<file path="src/rtl/seq_scan_pkg.sv">
// Shared state encodings for the scan controller and its pattern-detector core.
package seq_scan_pkg;

    typedef enum logic [2:0] {
        START = 3'd0,
        S1    = 3'd1,
        S10   = 3'd2,
        S11   = 3'd3,
        S110  = 3'd4,
        S100  = 3'd5,
        S1001 = 3'd6,
        S1100 = 3'd7
    } det_state_t;

    typedef enum logic [1:0] {
        IDLE  = 2'd0,
        SHIFT = 2'd1,
        DRAIN = 2'd2,
        DONE  = 2'd3
    } ctrl_state_t;

endpackage

</file>
<file path="src/rtl/seq_scan_ctrl_if.sv">
// Register-side handshake and status bundle of the scan controller.
interface seq_scan_ctrl_if #(
    parameter int W  = 8,
    parameter int CW = 4
);
    logic          start;
    logic [W-1:0]  din;
    logic          busy;
    logic          done;
    logic [CW-1:0] cnt1100;
    logic [CW-1:0] cnt1001;
    logic          bit_out;
    logic [2:0]    det_state;

    modport master (
        output start, din,
        input  busy, done, cnt1100, cnt1001, bit_out, det_state
    );

    modport slave (
        input  start, din,
        output busy, done, cnt1100, cnt1001, bit_out, det_state
    );
endinterface

</file>
<file path="src/rtl/seq_det_core.sv">
// Moore detector for the serial patterns 1100 (y1) and 1001 (y2).
module seq_det_core
    import seq_scan_pkg::*;
(
    input  logic       ck,
    input  logic       rs,
    input  logic       clr,
    input  logic       en,
    input  logic       x,
    output logic       y1,
    output logic       y2,
    output logic [2:0] state
);
    det_state_t st, st_nxt;

    always_comb begin
        st_nxt = st;
        case (st)
            START: st_nxt = x ? S1    : START;
            S1:    st_nxt = x ? S11   : S10;
            S10:   st_nxt = x ? S1    : S100;
            S11:   st_nxt = x ? S11   : S110;
            S110:  st_nxt = x ? S1    : S1100;
            S100:  st_nxt = x ? S1001 : S10;
            S1001: st_nxt = x ? S11   : S10;
            S1100: st_nxt = x ? S1001 : START;
            default: st_nxt = START;
        endcase
    end

    always_ff @(posedge ck) begin
        if (rs || clr)
            st <= START;
        else if (en)
            st <= st_nxt;
    end

    assign y1    = (st == S1100);
    assign y2    = (st == S1001);
    assign state = st;
endmodule

</file>
<file path="src/rtl/seq_scan_ctrl.sv">
// Scan controller: loads a word, shifts it MSB-first through the detector and
// counts pattern hits in saturating counters before pulsing done.
module seq_scan_ctrl
    import seq_scan_pkg::*;
#(
    parameter int W  = 8,
    parameter int CW = 4
) (
    input  logic ck,
    input  logic rs,
    seq_scan_ctrl_if.slave bus
);
    localparam int BW = (W > 1) ? $clog2(W) : 1;
    localparam logic [BW-1:0] LAST_BIT = BW'(W - 1);

    ctrl_state_t   state, state_nxt;
    logic [W-1:0]  shreg;
    logic [BW-1:0] bitcnt;
    logic [CW-1:0] c1100, c1001;
    logic          accept, busy, done, det_en, det_clr, bit_out;
    logic          y1, y2;
    logic [2:0]    det_state;

    always_comb begin
        state_nxt = state;
        accept    = 1'b0;
        busy      = 1'b0;
        done      = 1'b0;
        det_en    = 1'b0;
        det_clr   = 1'b0;
        bit_out   = 1'b0;
        case (state)
            IDLE: begin
                if (bus.start) begin
                    accept    = 1'b1;
                    det_clr   = 1'b1;
                    state_nxt = SHIFT;
                end
            end
            SHIFT: begin
                busy    = 1'b1;
                det_en  = 1'b1;
                bit_out = shreg[W-1];
                if (bitcnt == LAST_BIT)
                    state_nxt = DRAIN;
            end
            // Extra cycle so the detector output for the last bit gets counted.
            DRAIN: begin
                busy      = 1'b1;
                state_nxt = DONE;
            end
            DONE: begin
                done      = 1'b1;
                state_nxt = IDLE;
            end
            default: state_nxt = IDLE;
        endcase
    end

    always_ff @(posedge ck) begin
        if (rs) begin
            state  <= IDLE;
            shreg  <= '0;
            bitcnt <= '0;
            c1100  <= '0;
            c1001  <= '0;
        end else begin
            state <= state_nxt;
            if (accept) begin
                shreg  <= bus.din;
                bitcnt <= '0;
                c1100  <= '0;
                c1001  <= '0;
            end else begin
                if (state == SHIFT) begin
                    shreg  <= {shreg[W-2:0], 1'b0};
                    bitcnt <= bitcnt + 1'b1;
                end
                if (busy && y1 && (c1100 != '1))
                    c1100 <= c1100 + 1'b1;
                if (busy && y2 && (c1001 != '1))
                    c1001 <= c1001 + 1'b1;
            end
        end
    end

    seq_det_core u_det (
        .ck    (ck),
        .rs    (rs),
        .clr   (det_clr),
        .en    (det_en),
        .x     (bit_out),
        .y1    (y1),
        .y2    (y2),
        .state (det_state)
    );

    assign bus.busy      = busy;
    assign bus.done      = done;
    assign bus.cnt1100   = c1100;
    assign bus.cnt1001   = c1001;
    assign bus.bit_out   = bit_out;
    assign bus.det_state = det_state;
endmodule

</file>
<file path="src/flat_wrapper.sv">
// flat-port wrapper written by rule: the top's interface ports become plain ports
module seq_scan_ctrl_flat import seq_scan_pkg::*;
#(
    parameter int W  = 8,
    parameter int CW = 4
)
  (ck, rs, bus_start, bus_din, bus_busy, bus_done, bus_cnt1100, bus_cnt1001, bus_bit_out, bus_det_state);
  seq_scan_ctrl_if #(.W(W), .CW(CW)) bus_i ();
  input  logic ck;
  input  logic rs;
  input wire logic [$bits(bus_i.start)-1:0] bus_start;
  input wire logic [$bits(bus_i.din)-1:0] bus_din;
  output wire logic [$bits(bus_i.busy)-1:0] bus_busy;
  output wire logic [$bits(bus_i.done)-1:0] bus_done;
  output wire logic [$bits(bus_i.cnt1100)-1:0] bus_cnt1100;
  output wire logic [$bits(bus_i.cnt1001)-1:0] bus_cnt1001;
  output wire logic [$bits(bus_i.bit_out)-1:0] bus_bit_out;
  output wire logic [$bits(bus_i.det_state)-1:0] bus_det_state;
  assign bus_i.start = bus_start;
  assign bus_i.din = bus_din;
  assign bus_busy = bus_i.busy;
  assign bus_done = bus_i.done;
  assign bus_cnt1100 = bus_i.cnt1100;
  assign bus_cnt1001 = bus_i.cnt1001;
  assign bus_bit_out = bus_i.bit_out;
  assign bus_det_state = bus_i.det_state;
  seq_scan_ctrl #(.W(W), .CW(CW)) u_core (.ck(ck), .rs(rs), .bus(bus_i));
endmodule
</file>
<file path="config.mk">
export PLATFORM = asap7
export DESIGN_NAME = seq_scan_ctrl_flat
export DESIGN_NICKNAME = d
export VERILOG_FILES = /design/src/rtl/seq_scan_pkg.sv /design/src/rtl/seq_scan_ctrl_if.sv /design/src/rtl/seq_det_core.sv /design/src/rtl/seq_scan_ctrl.sv /design/src/flat_wrapper.sv
export SDC_FILE = /design/constraint.sdc
export NUM_CORES = 1
export LEC_CHECK = 0
export BUFFER_PORTS_ARGS = -buffer_cell BUFx4_ASAP7_75t_R
export CAP_MARGIN = 40
export CORE_ASPECT_RATIO = 0.9
export CORE_MARGIN = 0.75
export CORE_UTILIZATION = 56
export CORNER = BC
export CTS_BUF_LIST = BUFx16f_ASAP7_75t_R
export DETAILED_ROUTE_END_ITERATION = 8
export HOLD_SLACK_MARGIN = 8.0
export PLACE_DENSITY = 0.84
export SLEW_MARGIN = 40
export SYNTH_ARGS = -nofsm -noshare
export SYNTH_HDL_FRONTEND = slang
export SYNTH_HIERARCHICAL = 1
export SYNTH_MINIMUM_KEEP_SIZE = 0
export SYNTH_SLANG_ARGS = --single-unit
</file>
<file path="constraint.sdc">
# times in ps, capacitances in fF
create_clock -name ck -period 260 [get_ports ck]
set_input_delay 13 -clock ck [delete_from_list [all_inputs] [get_ports ck]]
set_output_delay 13 -clock ck [all_outputs]
set_load 5 [all_outputs]
</file>
==> results of run 1 <==
power breakdown:
group	internal (uW)	switching, uW	leakage (uW)
Combinational	23.4	25.1	0.00873
Sequential	148	7.30	0.00393
Clock	107	54.5	0.00103
metal layers:
metal	vias up	GRT usage	part of all wire
M1	578	-	-
M2	750	0.169	0.38
M3	62	0.186	0.53
M4	11	0.0311	0.067
M5	0	0.0164	0.023
M6	0	0	0
M7	-	0	0
cells in the mapped netlist, drive strengths merged:
master	n	area, um^2
AND2	3	0.262
AND3	9	0.787
AND4	2	0.204
AND5	2	0.233
AO21	4	0.350
AO221	1	0.146
AO31	1	0.233
AO32	8	0.933
AOI21	1	0.117
AOI211	13	2.27
AOI221	1	0.204
BUF	8	0.875
DFFHQN	24	7.00
INV	29	1.39
NAND2	1	0.0875
NOR2	9	0.787
OA21	14	1.43
OA211	3	0.350
OA31	1	0.219
OAI21	2	0.233
OR2	1	0.0875
OR3	7	0.612
OR4	2	0.204
OR5	2	0.233
XNOR2	1	0.175
flip-flops by register name, indices dropped and copies added (netlist names):
signal	cells
u_core/bus.cnt1100	4
u_core/shreg	8
u_core/state	2
u_core/bus.cnt1001	4
u_core/bitcnt	3
u_core/u_det/state	3
repair_timing:
action                    CTS  global route
gates resized for setup     0             0
hold endpoints to repair    1             0
hold buffers                1             0
area by class of cell:
cell class / count / area, um^2
Clock inverter: 1 / 0.0729
Clock buffer: 3 / 0.962
Sequential cell: 24 / 7.00
Fill cell: 173 / 9.71
Multi-Input combinational cell: 88 / 10.2
Timing Repair Buffer: 28 / 2.78
Tap cell: 40 / 1.17
Inverter: 29 / 1.39
per-stage QoR:
| stage | instances | hold WS (ps) | total power (uW) | util |
|---|---|---|---|---|
| floorplan | 149 | 7.73 | 198 | - |
| global placement | 208 | 29.0 | 205 | 0.675 |
| detailed placement | 208 | 28.2 | 206 | 0.675 |
| CTS | 213 | 9.50 | 366 | 0.708 |
| global route | 213 | 10.3 | 374 | 0.708 |
| finish | 213 | 9.44 | 365 | 0.708 |
worst reg2reg max path, stage delays in order, from the launching register on:
cell      delay, ps
DFFHQNx1         70
AND3x1           29
BUFx3            25
NOR2x1           21
INVx1            14
NOR2x1            8
AO32x1           23
cells by family (layout without fill, tap and decap cells):
kind of cell,Yosys count,count (layout),share of synthesized area
and+or+nand+nor,38,38,0.180
DFF,24,24,0.360
AOI/OAI and AO/OA,49,49,0.334
buffers and inverters,37,61,0.116
xor gates and xnor gates,1,1,0.00901
how the worst max path moves through the flow:
stage / cells past startpoint / endpoint / start / slack, ps
after global placement: 6 / u_core/u_det/state[2]$_SDFFE_PP0P_ / u_core/state[1]$_SDFFE_PP0P_ / 72
after floorplan: 7 / u_core/u_det/state[0]$_SDFFE_PP0P_ / u_core/state[0]$_SDFFE_PP0P_ / 49
after global routing: 3 / bus_busy / u_core/state[1]$_SDFFE_PP0P_ / 55
after CTS: 3 / bus_busy / u_core/state[1]$_SDFFE_PP0P_ / 62
after detailed placement: 6 / u_core/u_det/state[2]$_SDFFE_PP0P_ / u_core/state[1]$_SDFFE_PP0P_ / 64
final: 3 / bus_busy / u_core/state[1]$_SDFFE_PP0P_ / 62
==> results_dict.tcl, run 1 <==
set metrics [dict create \
    outcome "finished clean" \
    grt_overflow 0 \
    clock-sinks 24 \
    tns_ps 0 \
    cts_inserted_buffers 3 \
    syn_nets 160 \
    yosys_warnings 34 \
    dpl_cell_area_um2 22.4 \
    whs_path_depth 3 \
    m4_length_um 23 \
    area_growth_pct 21.2 \
    endpoint_kind "primary output" \
    io_buffers 24 \
    ys_types 28 \
    wl_m2_um 128 \
    cts.clk_slew.worst_paths_ps 9 \
    num_vias 1401 \
    grt_usage 0.0834 \
    hp-class "in -> reg" \
    htreeDepth 1 \
    final_area_um2 23.5 \
    wl_m3_um 181 \
    worstMarginPinSlew_ps 80.5 \
    most-common-layout-cells "24 x BUFx4, 24 x INVx1, 24 x DFFHQNx1" \
    setup_violations 0 \
    ff2ff_path_depth 6 \
    die_x_um 7.71 \
    finalHoldViolCount 0 \
    maxSlewViolCount 0 \
    dieArea_um2 54.6 \
    hold_start "rs" \
    crit_path_start_kind "flip-flop" \
    crit_chain "XNOR2x1, INVx3, BUFx4" \
    cp_slowest_stage_delay_ps 70 \
    p_leak_uw 0.0137 \
    criticalPathCategory "reg -> out" \
    fin_nets 185 \
    grt_pass1_vias 1443 \
    gp_congestion 0.526 \
    min_period_over_period 0.762 \
    period_needed_ps 198 \
    yosysSeqAreaShare 0.360 \
    core_area_um2 33.2 \
    setup_ws_ps 61.9 \
    cts_root_buffer "BUFx16f" \
    drt_iter0_drc 42 \
    detailed_place_hpwl_um 255 \
    drive_gt1_frac 0.347 \
    avgSynthCellArea_um2 0.130 \
    pin_count 25 \
    clk_latency_ps 28 \
    vias_per_cell 6.58 \
    slew_headroom 0.748 \
    first_pass_iters 2 \
    synth-seq-cells 24 \
    crit_arrival_ps 185 \
    critPathSlowestCell "DFFHQNx1" \
    syn_area_um2 19.4 \
    rrSetupSlack_ps 66 \
    vdd_drop_max_mv 6.02 \
    max_freq_ghz 5.05 \
    synth_cells 149 \
    cts_setup_buffers 0 \
    antenna_left 0 \
    critPathRequiredTime_ps 247 \
    pre_cts_slack_ps 64.2 \
    initial_utilization 0.584 \
    cap_violations 0 \
    rsz0062_at_grt "false" \
    worst_clock_skew_ps 1.29 \
    rr_startpoint "u_core/state[1]$_SDFFE_PP0P_" \
    cp_top_family "flip-flops" \
    clk_path_buf_depth 2 \
    die_h_um 7.09 \
    route.detailed.drc 0 \
    r2r-end "u_core/u_det/state[2]$_SDFFE_PP0P_" \
    wl_per_cell_um 1.60 \
    finalWirelength_um 341 \
    cts_tree "built" \
    antennaDiodeCount 0 \
    cp_max_fo 13 \
    row_count 20 \
    power_density_nw_per_um2 15500 \
    grt_pass1_wl_um 600 \
    grt_max_degree 20 \
    min_to "u_core/state[1]$_SDFFE_PP0P_" \
    crit_buf_inv 2 \
]
Note: power is estimated with default switching activity, not from simulation.
==> inputs of run 2 (changes only) <==
--- a/config.mk
+++ b/config.mk
@@ -5,16 +5,17 @@
 export SDC_FILE = /design/constraint.sdc
 export NUM_CORES = 1
 export LEC_CHECK = 0
+export ABC_AREA = 1
 export BUFFER_PORTS_ARGS = -buffer_cell BUFx4_ASAP7_75t_R
 export CAP_MARGIN = 40
 export CORE_ASPECT_RATIO = 0.9
 export CORE_MARGIN = 0.75
-export CORE_UTILIZATION = 56
+export CORE_UTILIZATION = 51
 export CORNER = BC
 export CTS_BUF_LIST = BUFx16f_ASAP7_75t_R
 export DETAILED_ROUTE_END_ITERATION = 8
 export HOLD_SLACK_MARGIN = 8.0
-export PLACE_DENSITY = 0.84
+export PLACE_DENSITY = 0.81
 export SLEW_MARGIN = 40
 export SYNTH_ARGS = -nofsm -noshare
 export SYNTH_HDL_FRONTEND = slang
==> constraint.sdc (replaced) <==
# times in ps, capacitances in fF
create_clock -name ck -period 170 [get_ports ck]
set_input_delay 8.5 -clock ck [delete_from_list [all_inputs] [get_ports ck]]
set_output_delay 8.5 -clock ck [all_outputs]
set_load 5 [all_outputs]
==> run 2 against run 1 <==
Compared with the run above: power rose by 87%; count of clock-buffer cells in the layout is the same; flip-flop and latch count unchanged; wire length increased by 3.5%; cell count is 21% higher; via count rose by 4.1%; setup slack worse by 56 ps; register-to-register slack worse by 51 ps; core utilization down 3.2 points; sequential power is 62% higher; die area is 16% higher.
==> results_dict.tcl, run 2 <==
set metrics [dict create \
    setup_violations 0 \
    route.detailed.drc 0 \
    max_freq_ghz 6.10 \
    cp-endpoint "bus_busy" \
    cap_violations 0 \
    cp.depth 3 \
    cts_inserted_buffers 3 \
    ys_types 27 \
    crit_arrival_ps 155 \
    critPathSlowestCell "DFFHQNx1" \
    hold-worst-slack_ps 12.5 \
    dieArea_um2 63.1 \
    first_pass_iters 2 \
    rrSetupSlack_ps 15 \
    pre_cts_slack_ps 14.4 \
    cts_root_buffer "BUFx16f" \
    gp_congestion 0.546 \
    endpoint_kind "primary output" \
    most-common-layout-cells "28 x INVx1, 24 x BUFx4, 23 x DFFHQNx1" \
    criticalPathCategory "reg -> out" \
    power_density_nw_per_um2 25200 \
    wl_per_cell_um 1.37 \
    crit_buf_inv 2 \
    top_register "u_core/shreg" \
    p_leak_uw 0.0172 \
    synthMostInstantiatedCell "INVx1" \
    fin_nets 226 \
    cp_top_family "buffers and inverters" \
    yosysSeqAreaShare 0.330 \
    r2r-end "u_core/shreg[0]$_SDFFE_PP0P_" \
    grt_pass1_vias 1498 \
    finalWirelength_um 353 \
    grt_usage 0.0756 \
    slew_headroom 0.867 \
    synthTopCellsByArea "DFFHQNx1 33%, AOI21x1 9.9%, NAND2x1 6.6%" \
    drive_gt1_frac 0.383 \
    cp_max_fo 6 \
    maxSlewViolCount 0 \
    synth_commonest_cells "28 x INVx1, 24 x DFFHQNx1, 18 x AOI21x1" \
    outcome "finished clean" \
    yosys.area.top_type "DFFHQNx1" \
    finalHoldViolCount 0 \
    die_x_um 8.29 \
    hp-class "in -> reg" \
    synth_cells 167 \
    row_count 22 \
    initial_utilization 0.528 \
    fin_util 0.676 \
    htreeDepth 1 \
    syn_area_um2 21.2 \
    vias_per_cell 5.66 \
    largest_register_ffs 8 \
    vdd_drop_max_mv 9.18 \
    area_growth_pct 28.0 \
    ys_async_sr_fraction 0 \
    pin_count 25 \
    worst_clock_skew_ps 1.45 \
    drt_iter0_drc 13 \
    fin_total_pwr_uw 683 \
    min_period_over_period 0.964 \
    worstMarginPinSlew_ps 42.7 \
    antennaDiodeCount 0 \
    die_h_um 7.61 \
    ff2ff_path_depth 6 \
    antenna_left 0 \
    clk_latency_ps 29 \
    cp_slowest_stage_delay_ps 39 \
    final-seq-area_um2 7.01 \
    crit_path_start_kind "flip-flop" \
    multi_input_area_um2 11.7 \
    grt_overflow 0 \
    period_needed_ps 164 \
    detailed_place_hpwl_um 277 \
    rsz0062_at_grt "false" \
    core_area_um2 40.1 \
    yosys_most_used_dff "DFFHQNx1" \
    tns_ps 0 \
    synth-seq-cells 24 \
    nFillCells 206 \
    rr_startpoint "u_core/state[0]$_SDFFE_PP0P_" \
    clock-sinks 24 \
    layout_commonest_cell "INVx1" \
    num_vias 1459 \
    cts.clk_slew.worst_paths_ps 9 \
    syn_nets 178 \
    critPathRequiredTime_ps 162 \
    grt_max_degree 15 \
    cts_tree "built" \
    yosys_warnings 34 \
    startpoint "u_core/state[0]$_SDFFE_PP0P_" \
    avgSynthCellArea_um2 0.127 \
    io_buffers 24 \
    grt_pass1_wl_um 617 \
    crit_chain "BUFx3, XOR2x2, BUFx4" \
    netlist.area_leader.share 0.330 \
    setup_ws_ps 6.10 \
    clk_path_buf_depth 2 \
]
==> run 2: layout make-up <==
cell class                 count  area share
timing repair buffer          49       0.162
clock inverter                 1     0.00269
sequential                    24       0.259
inverter                      33      0.0618
tap                           44      0.0473
multi-input combinational    104       0.432
clock buffer                   3      0.0355
==> run 2: power breakdown <==
| part | switching [uW] | total [uW] | internal, uW |
|---|---|---|---|
| Sequential | 14.1 | 251 | 237 |
| Combinational | 109 | 183 | 74.2 |
| Clock | 84.1 | 248 | 164 |
| Total | 207 | 683 | 475 |
==> run 2: logic make-up after synthesis <==
kind of cell | Yosys count | synth area share
xor gates and xnor gates | 3 | 0.0227
DFF | 24 | 0.330
buffers and inverters | 39 | 0.120
AOI/OAI and AO/OA | 48 | 0.261
and+or+nand+nor | 53 | 0.266
==> run 2: routing by layer <==
layer | vias to the layer above | GRT usage | wire, um
M7 | - | 0 | 0
M6 | 0 | 0 | 0
M5 | 0 | 0.0160 | 8
M4 | 16 | 0.0291 | 20
M3 | 44 | 0.176 | 190
M2 | 772 | 0.142 | 133
M1 | 627 | - | -
==> run 2: what timing repair did <==
action	CTS	global route
setup endpoints to repair	0	2
setup buffers	0	0
gates resized for setup	0	2
hold buffers	17	0
endpoints found under the hold margin	9	0
==> run 2: per-stage QoR <==
| step | std cells | instance area (um^2) |
|---|---|---|
| global route | 258 | 27.1 |
| detailed placement | 237 | 24.8 |
| CTS | 258 | 27.1 |
| floorplan | 167 | 21.2 |
| global placement | 237 | 24.8 |
| finish | 258 | 27.1 |
==> run 2: worst min-delay path by stage <==
stage	slack [ps]	end	startpoint	cells after the start
global route	12	u_core/state[0]$_SDFFE_PP0P_	rs	3
floorplan	11	u_core/shreg[1]$_SDFFE_PP0P_	bus_din[1]	2
global placement	29	u_core/shreg[3]$_SDFFE_PP0P_	bus_din[3]	3
detailed placement	29	u_core/shreg[3]$_SDFFE_PP0P_	bus_din[3]	3
finish	12	u_core/state[0]$_SDFFE_PP0P_	rs	3
CTS	12	u_core/state[0]$_SDFFE_PP0P_	rs	3
==> run 2: worst register-to-register path, stage by stage (launching register included) <==
cell and delay [ps]:
DFFHQNx1 39, BUFx3 20, AND3x2 27, BUFx3 25, AOI22x1 15, NOR2x1 8
BUFx2 13
==> inputs of run 3 (changes only) <==
--- a/config.mk
+++ b/config.mk
@@ -16,6 +16,7 @@
 export DETAILED_ROUTE_END_ITERATION = 8
 export HOLD_SLACK_MARGIN = 8.0
 export PLACE_DENSITY = 0.81
+export RECOVER_POWER = 25
 export SLEW_MARGIN = 40
 export SYNTH_ARGS = -nofsm -noshare
 export SYNTH_HDL_FRONTEND = slang
==> run 3 against run 2 <==
Compared with the run above: maximum frequency is 0.21% lower; via count shrank 0.75%; cell count unchanged; non-clock buffer count unchanged; worst hold slack worse by 0.29 ps; core utilization is 0.073 points lower; sequential power hardly changed; critical path depth unchanged; flip-flop and latch count did not move; power about the same; register-to-register slack got worse by 6 ps; die area unchanged; largest power group unchanged.
==> results_dict.tcl, run 3 (synthesis gave the netlist of run 2 again) <==
set metrics [dict create \
    criticalPathCategory "reg -> out" \
    p_leak_uw 0.0172 \
    first_pass_iters 2 \
    fin_nets 226 \
    wl_per_cell_um 1.36 \
    detailed_place_hpwl_um 277 \
    min_to "u_core/state[0]$_SDFFE_PP0P_" \
    core_area_um2 40.1 \
    gp_congestion 0.546 \
    finalHoldViolCount 0 \
    hp-class "in -> reg" \
    setup_violations 0 \
    clk_path_buf_depth 2 \
    clk_latency_ps 29 \
    sw_frac_of_total 0.303 \
    critPathRequiredTime_ps 162 \
    tns_ps 0 \
    cap_violations 0 \
    crit_arrival_ps 156 \
    row_count 22 \
    pwr-share-clk 0.364 \
    fin_total_pwr_uw 682 \
    rr_startpoint "u_core/u_det/state[2]$_SDFFE_PP0P_" \
    pin_count 25 \
    whs_path_depth 3 \
    finalWirelength_um 352 \
    cts_root_buffer "BUFx16f" \
    die_x_um 8.29 \
    grt_max_degree 15 \
    grt_usage 0.0756 \
    max_freq_ghz 6.09 \
    outcome "finished clean" \
    dieArea_um2 63.1 \
    hold_start "rs" \
    r2r-end "u_core/bus.cnt1001[0]$_SDFFE_PP0P_" \
    pwr-share-seq 0.367 \
    grt_pass1_wl_um 617 \
    htreeDepth 1 \
    drt_iter0_drc 13 \
    worst_clock_skew_ps 1.46 \
    p_switching_uw 207 \
    area_growth_pct 27.9 \
    worstMarginPinSlew_ps 42.9 \
    num_vias 1448 \
    route.detailed.drc 0 \
    cp_max_fo 6 \
    cts_inserted_buffers 3 \
    initial_utilization 0.528 \
    pwr-share-comb 0.268 \
    slew_headroom 0.866 \
    endpoint_kind "primary output" \
    cts_setup_buffers 0 \
    crit_path_start_kind "flip-flop" \
    min_period_over_period 0.966 \
    top_register "u_core/shreg" \
    most-common-layout-cells "29 x INVx1, 24 x BUFx4, 23 x DFFHQNx1" \
    grt_overflow 0 \
    cts_tree "built" \
    io_buffers 24 \
    period_needed_ps 164 \
    vdd_drop_max_mv 9.17 \
    rsz0062_at_grt "false" \
    clock-sinks 24 \
    largest_register_ffs 8 \
    power_density_nw_per_um2 25200 \
    antennaDiodeCount 0 \
    maxSlewViolCount 0 \
    power.internal_uw 475 \
    antenna_left 0 \
    grt_pass1_vias 1498 \
    drive_gt1_frac 0.379 \
    rrSetupSlack_ps 9 \
    ff2ff_path_depth 7 \
    vias_per_cell 5.61 \
    cts.clk_slew.worst_paths_ps 9 \
    layout_commonest_cell "INVx1" \
    die_h_um 7.61 \
]
==> run 3: changes by cell type in the layout (fill, tap and decap cells not counted) <==
| cell | previous run | this run |
|---|---|---|
| INVx1 | 28 | 29 |
| INVx3 | 3 | 2 |
==> run 3: what timing repair did <==
item / CTS / global route
hold endpoints to repair: 9 / 0
endpoints found under the setup margin: 0 / 2
resized for setup: 0 / 2
hold buffers: 17 / 0
==> run 3: layer usage <==
layer  global-route usage  routed length [um]  vias to the layer above  share of wire
M1                      -                   -                      627              -
M2                  0.142                 134                      767           0.38
M3                  0.176                 190                       38           0.54
M4                 0.0291                  20                       16          0.057
M5                 0.0160                   8                        0          0.023
M6                      0                   0                        0              0
M7                      0                   0                        -              0
==> run 3: final cells by class <==
class	instances	area [um^2]
Clock buffer	3	0.962
Clock inverter	1	0.0729
Fill cell	207	13.0
Inverter	33	1.65
Multi-Input combinational cell	104	11.7
Sequential cell	24	7.01
Tap cell	44	1.28
Timing Repair Buffer	49	4.39
==> run 3: worst max path at each step <==
stage	startpoint	end	slack [ps]	cells past startpoint
2_1_floorplan	u_core/state[0]$_SDFFE_PP0P_	u_core/u_det/state[1]$_SDFFE_PP0P_	3	7
3_3_place_gp	u_core/u_det/state[2]$_SDFFE_PP0P_	u_core/bus.cnt1100[2]$_SDFFE_PP0P_	16	6
3_5_place_dp	u_core/u_det/state[2]$_SDFFE_PP0P_	u_core/bus.cnt1100[2]$_SDFFE_PP0P_	14	6
4_1_cts	u_core/state[1]$_SDFFE_PP0P_	bus_busy	3	2
5_1_grt	u_core/u_det/state[2]$_SDFFE_PP0P_	u_core/bus.cnt1001[2]$_SDFFE_PP0P_	0.9	7
6_report	u_core/state[0]$_SDFFE_PP0P_	bus_busy	6	3
==> run 3: power groups by stage <==
stage | logic (uW) | clock network, uW | registers (uW)
final | 183 | 249 | 250
after global placement | 168 | 0 | 256
after detailed placement | 172 | 0 | 256
after global routing | 191 | 258 | 251
after CTS | 184 | 252 | 251
after floorplan | 151 | 0 | 252
==> run 3: metrics by stage <==
step / utilization / area [um^2] / setup slack (ps) / hold slack (ps) / instances
finish: 0.676 / 27.1 / 5.77 / 12.2 / 258
global route: 0.676 / 27.1 / 0.930 / 12.0 / 258
CTS: 0.676 / 27.1 / 3.20 / 12.1 / 258
detailed placement: 0.619 / 24.8 / 14.4 / 29.5 / 237
global placement: 0.619 / 24.8 / 16.3 / 29.4 / 237
floorplan: - / 21.2 / 2.99 / 10.8 / 167
==> run 3: critical path: stages, from the launching register on <==
cell and delay, ps:
DFFHQNx1 39, BUFx3 20, XOR2x2 38, BUFx4 28
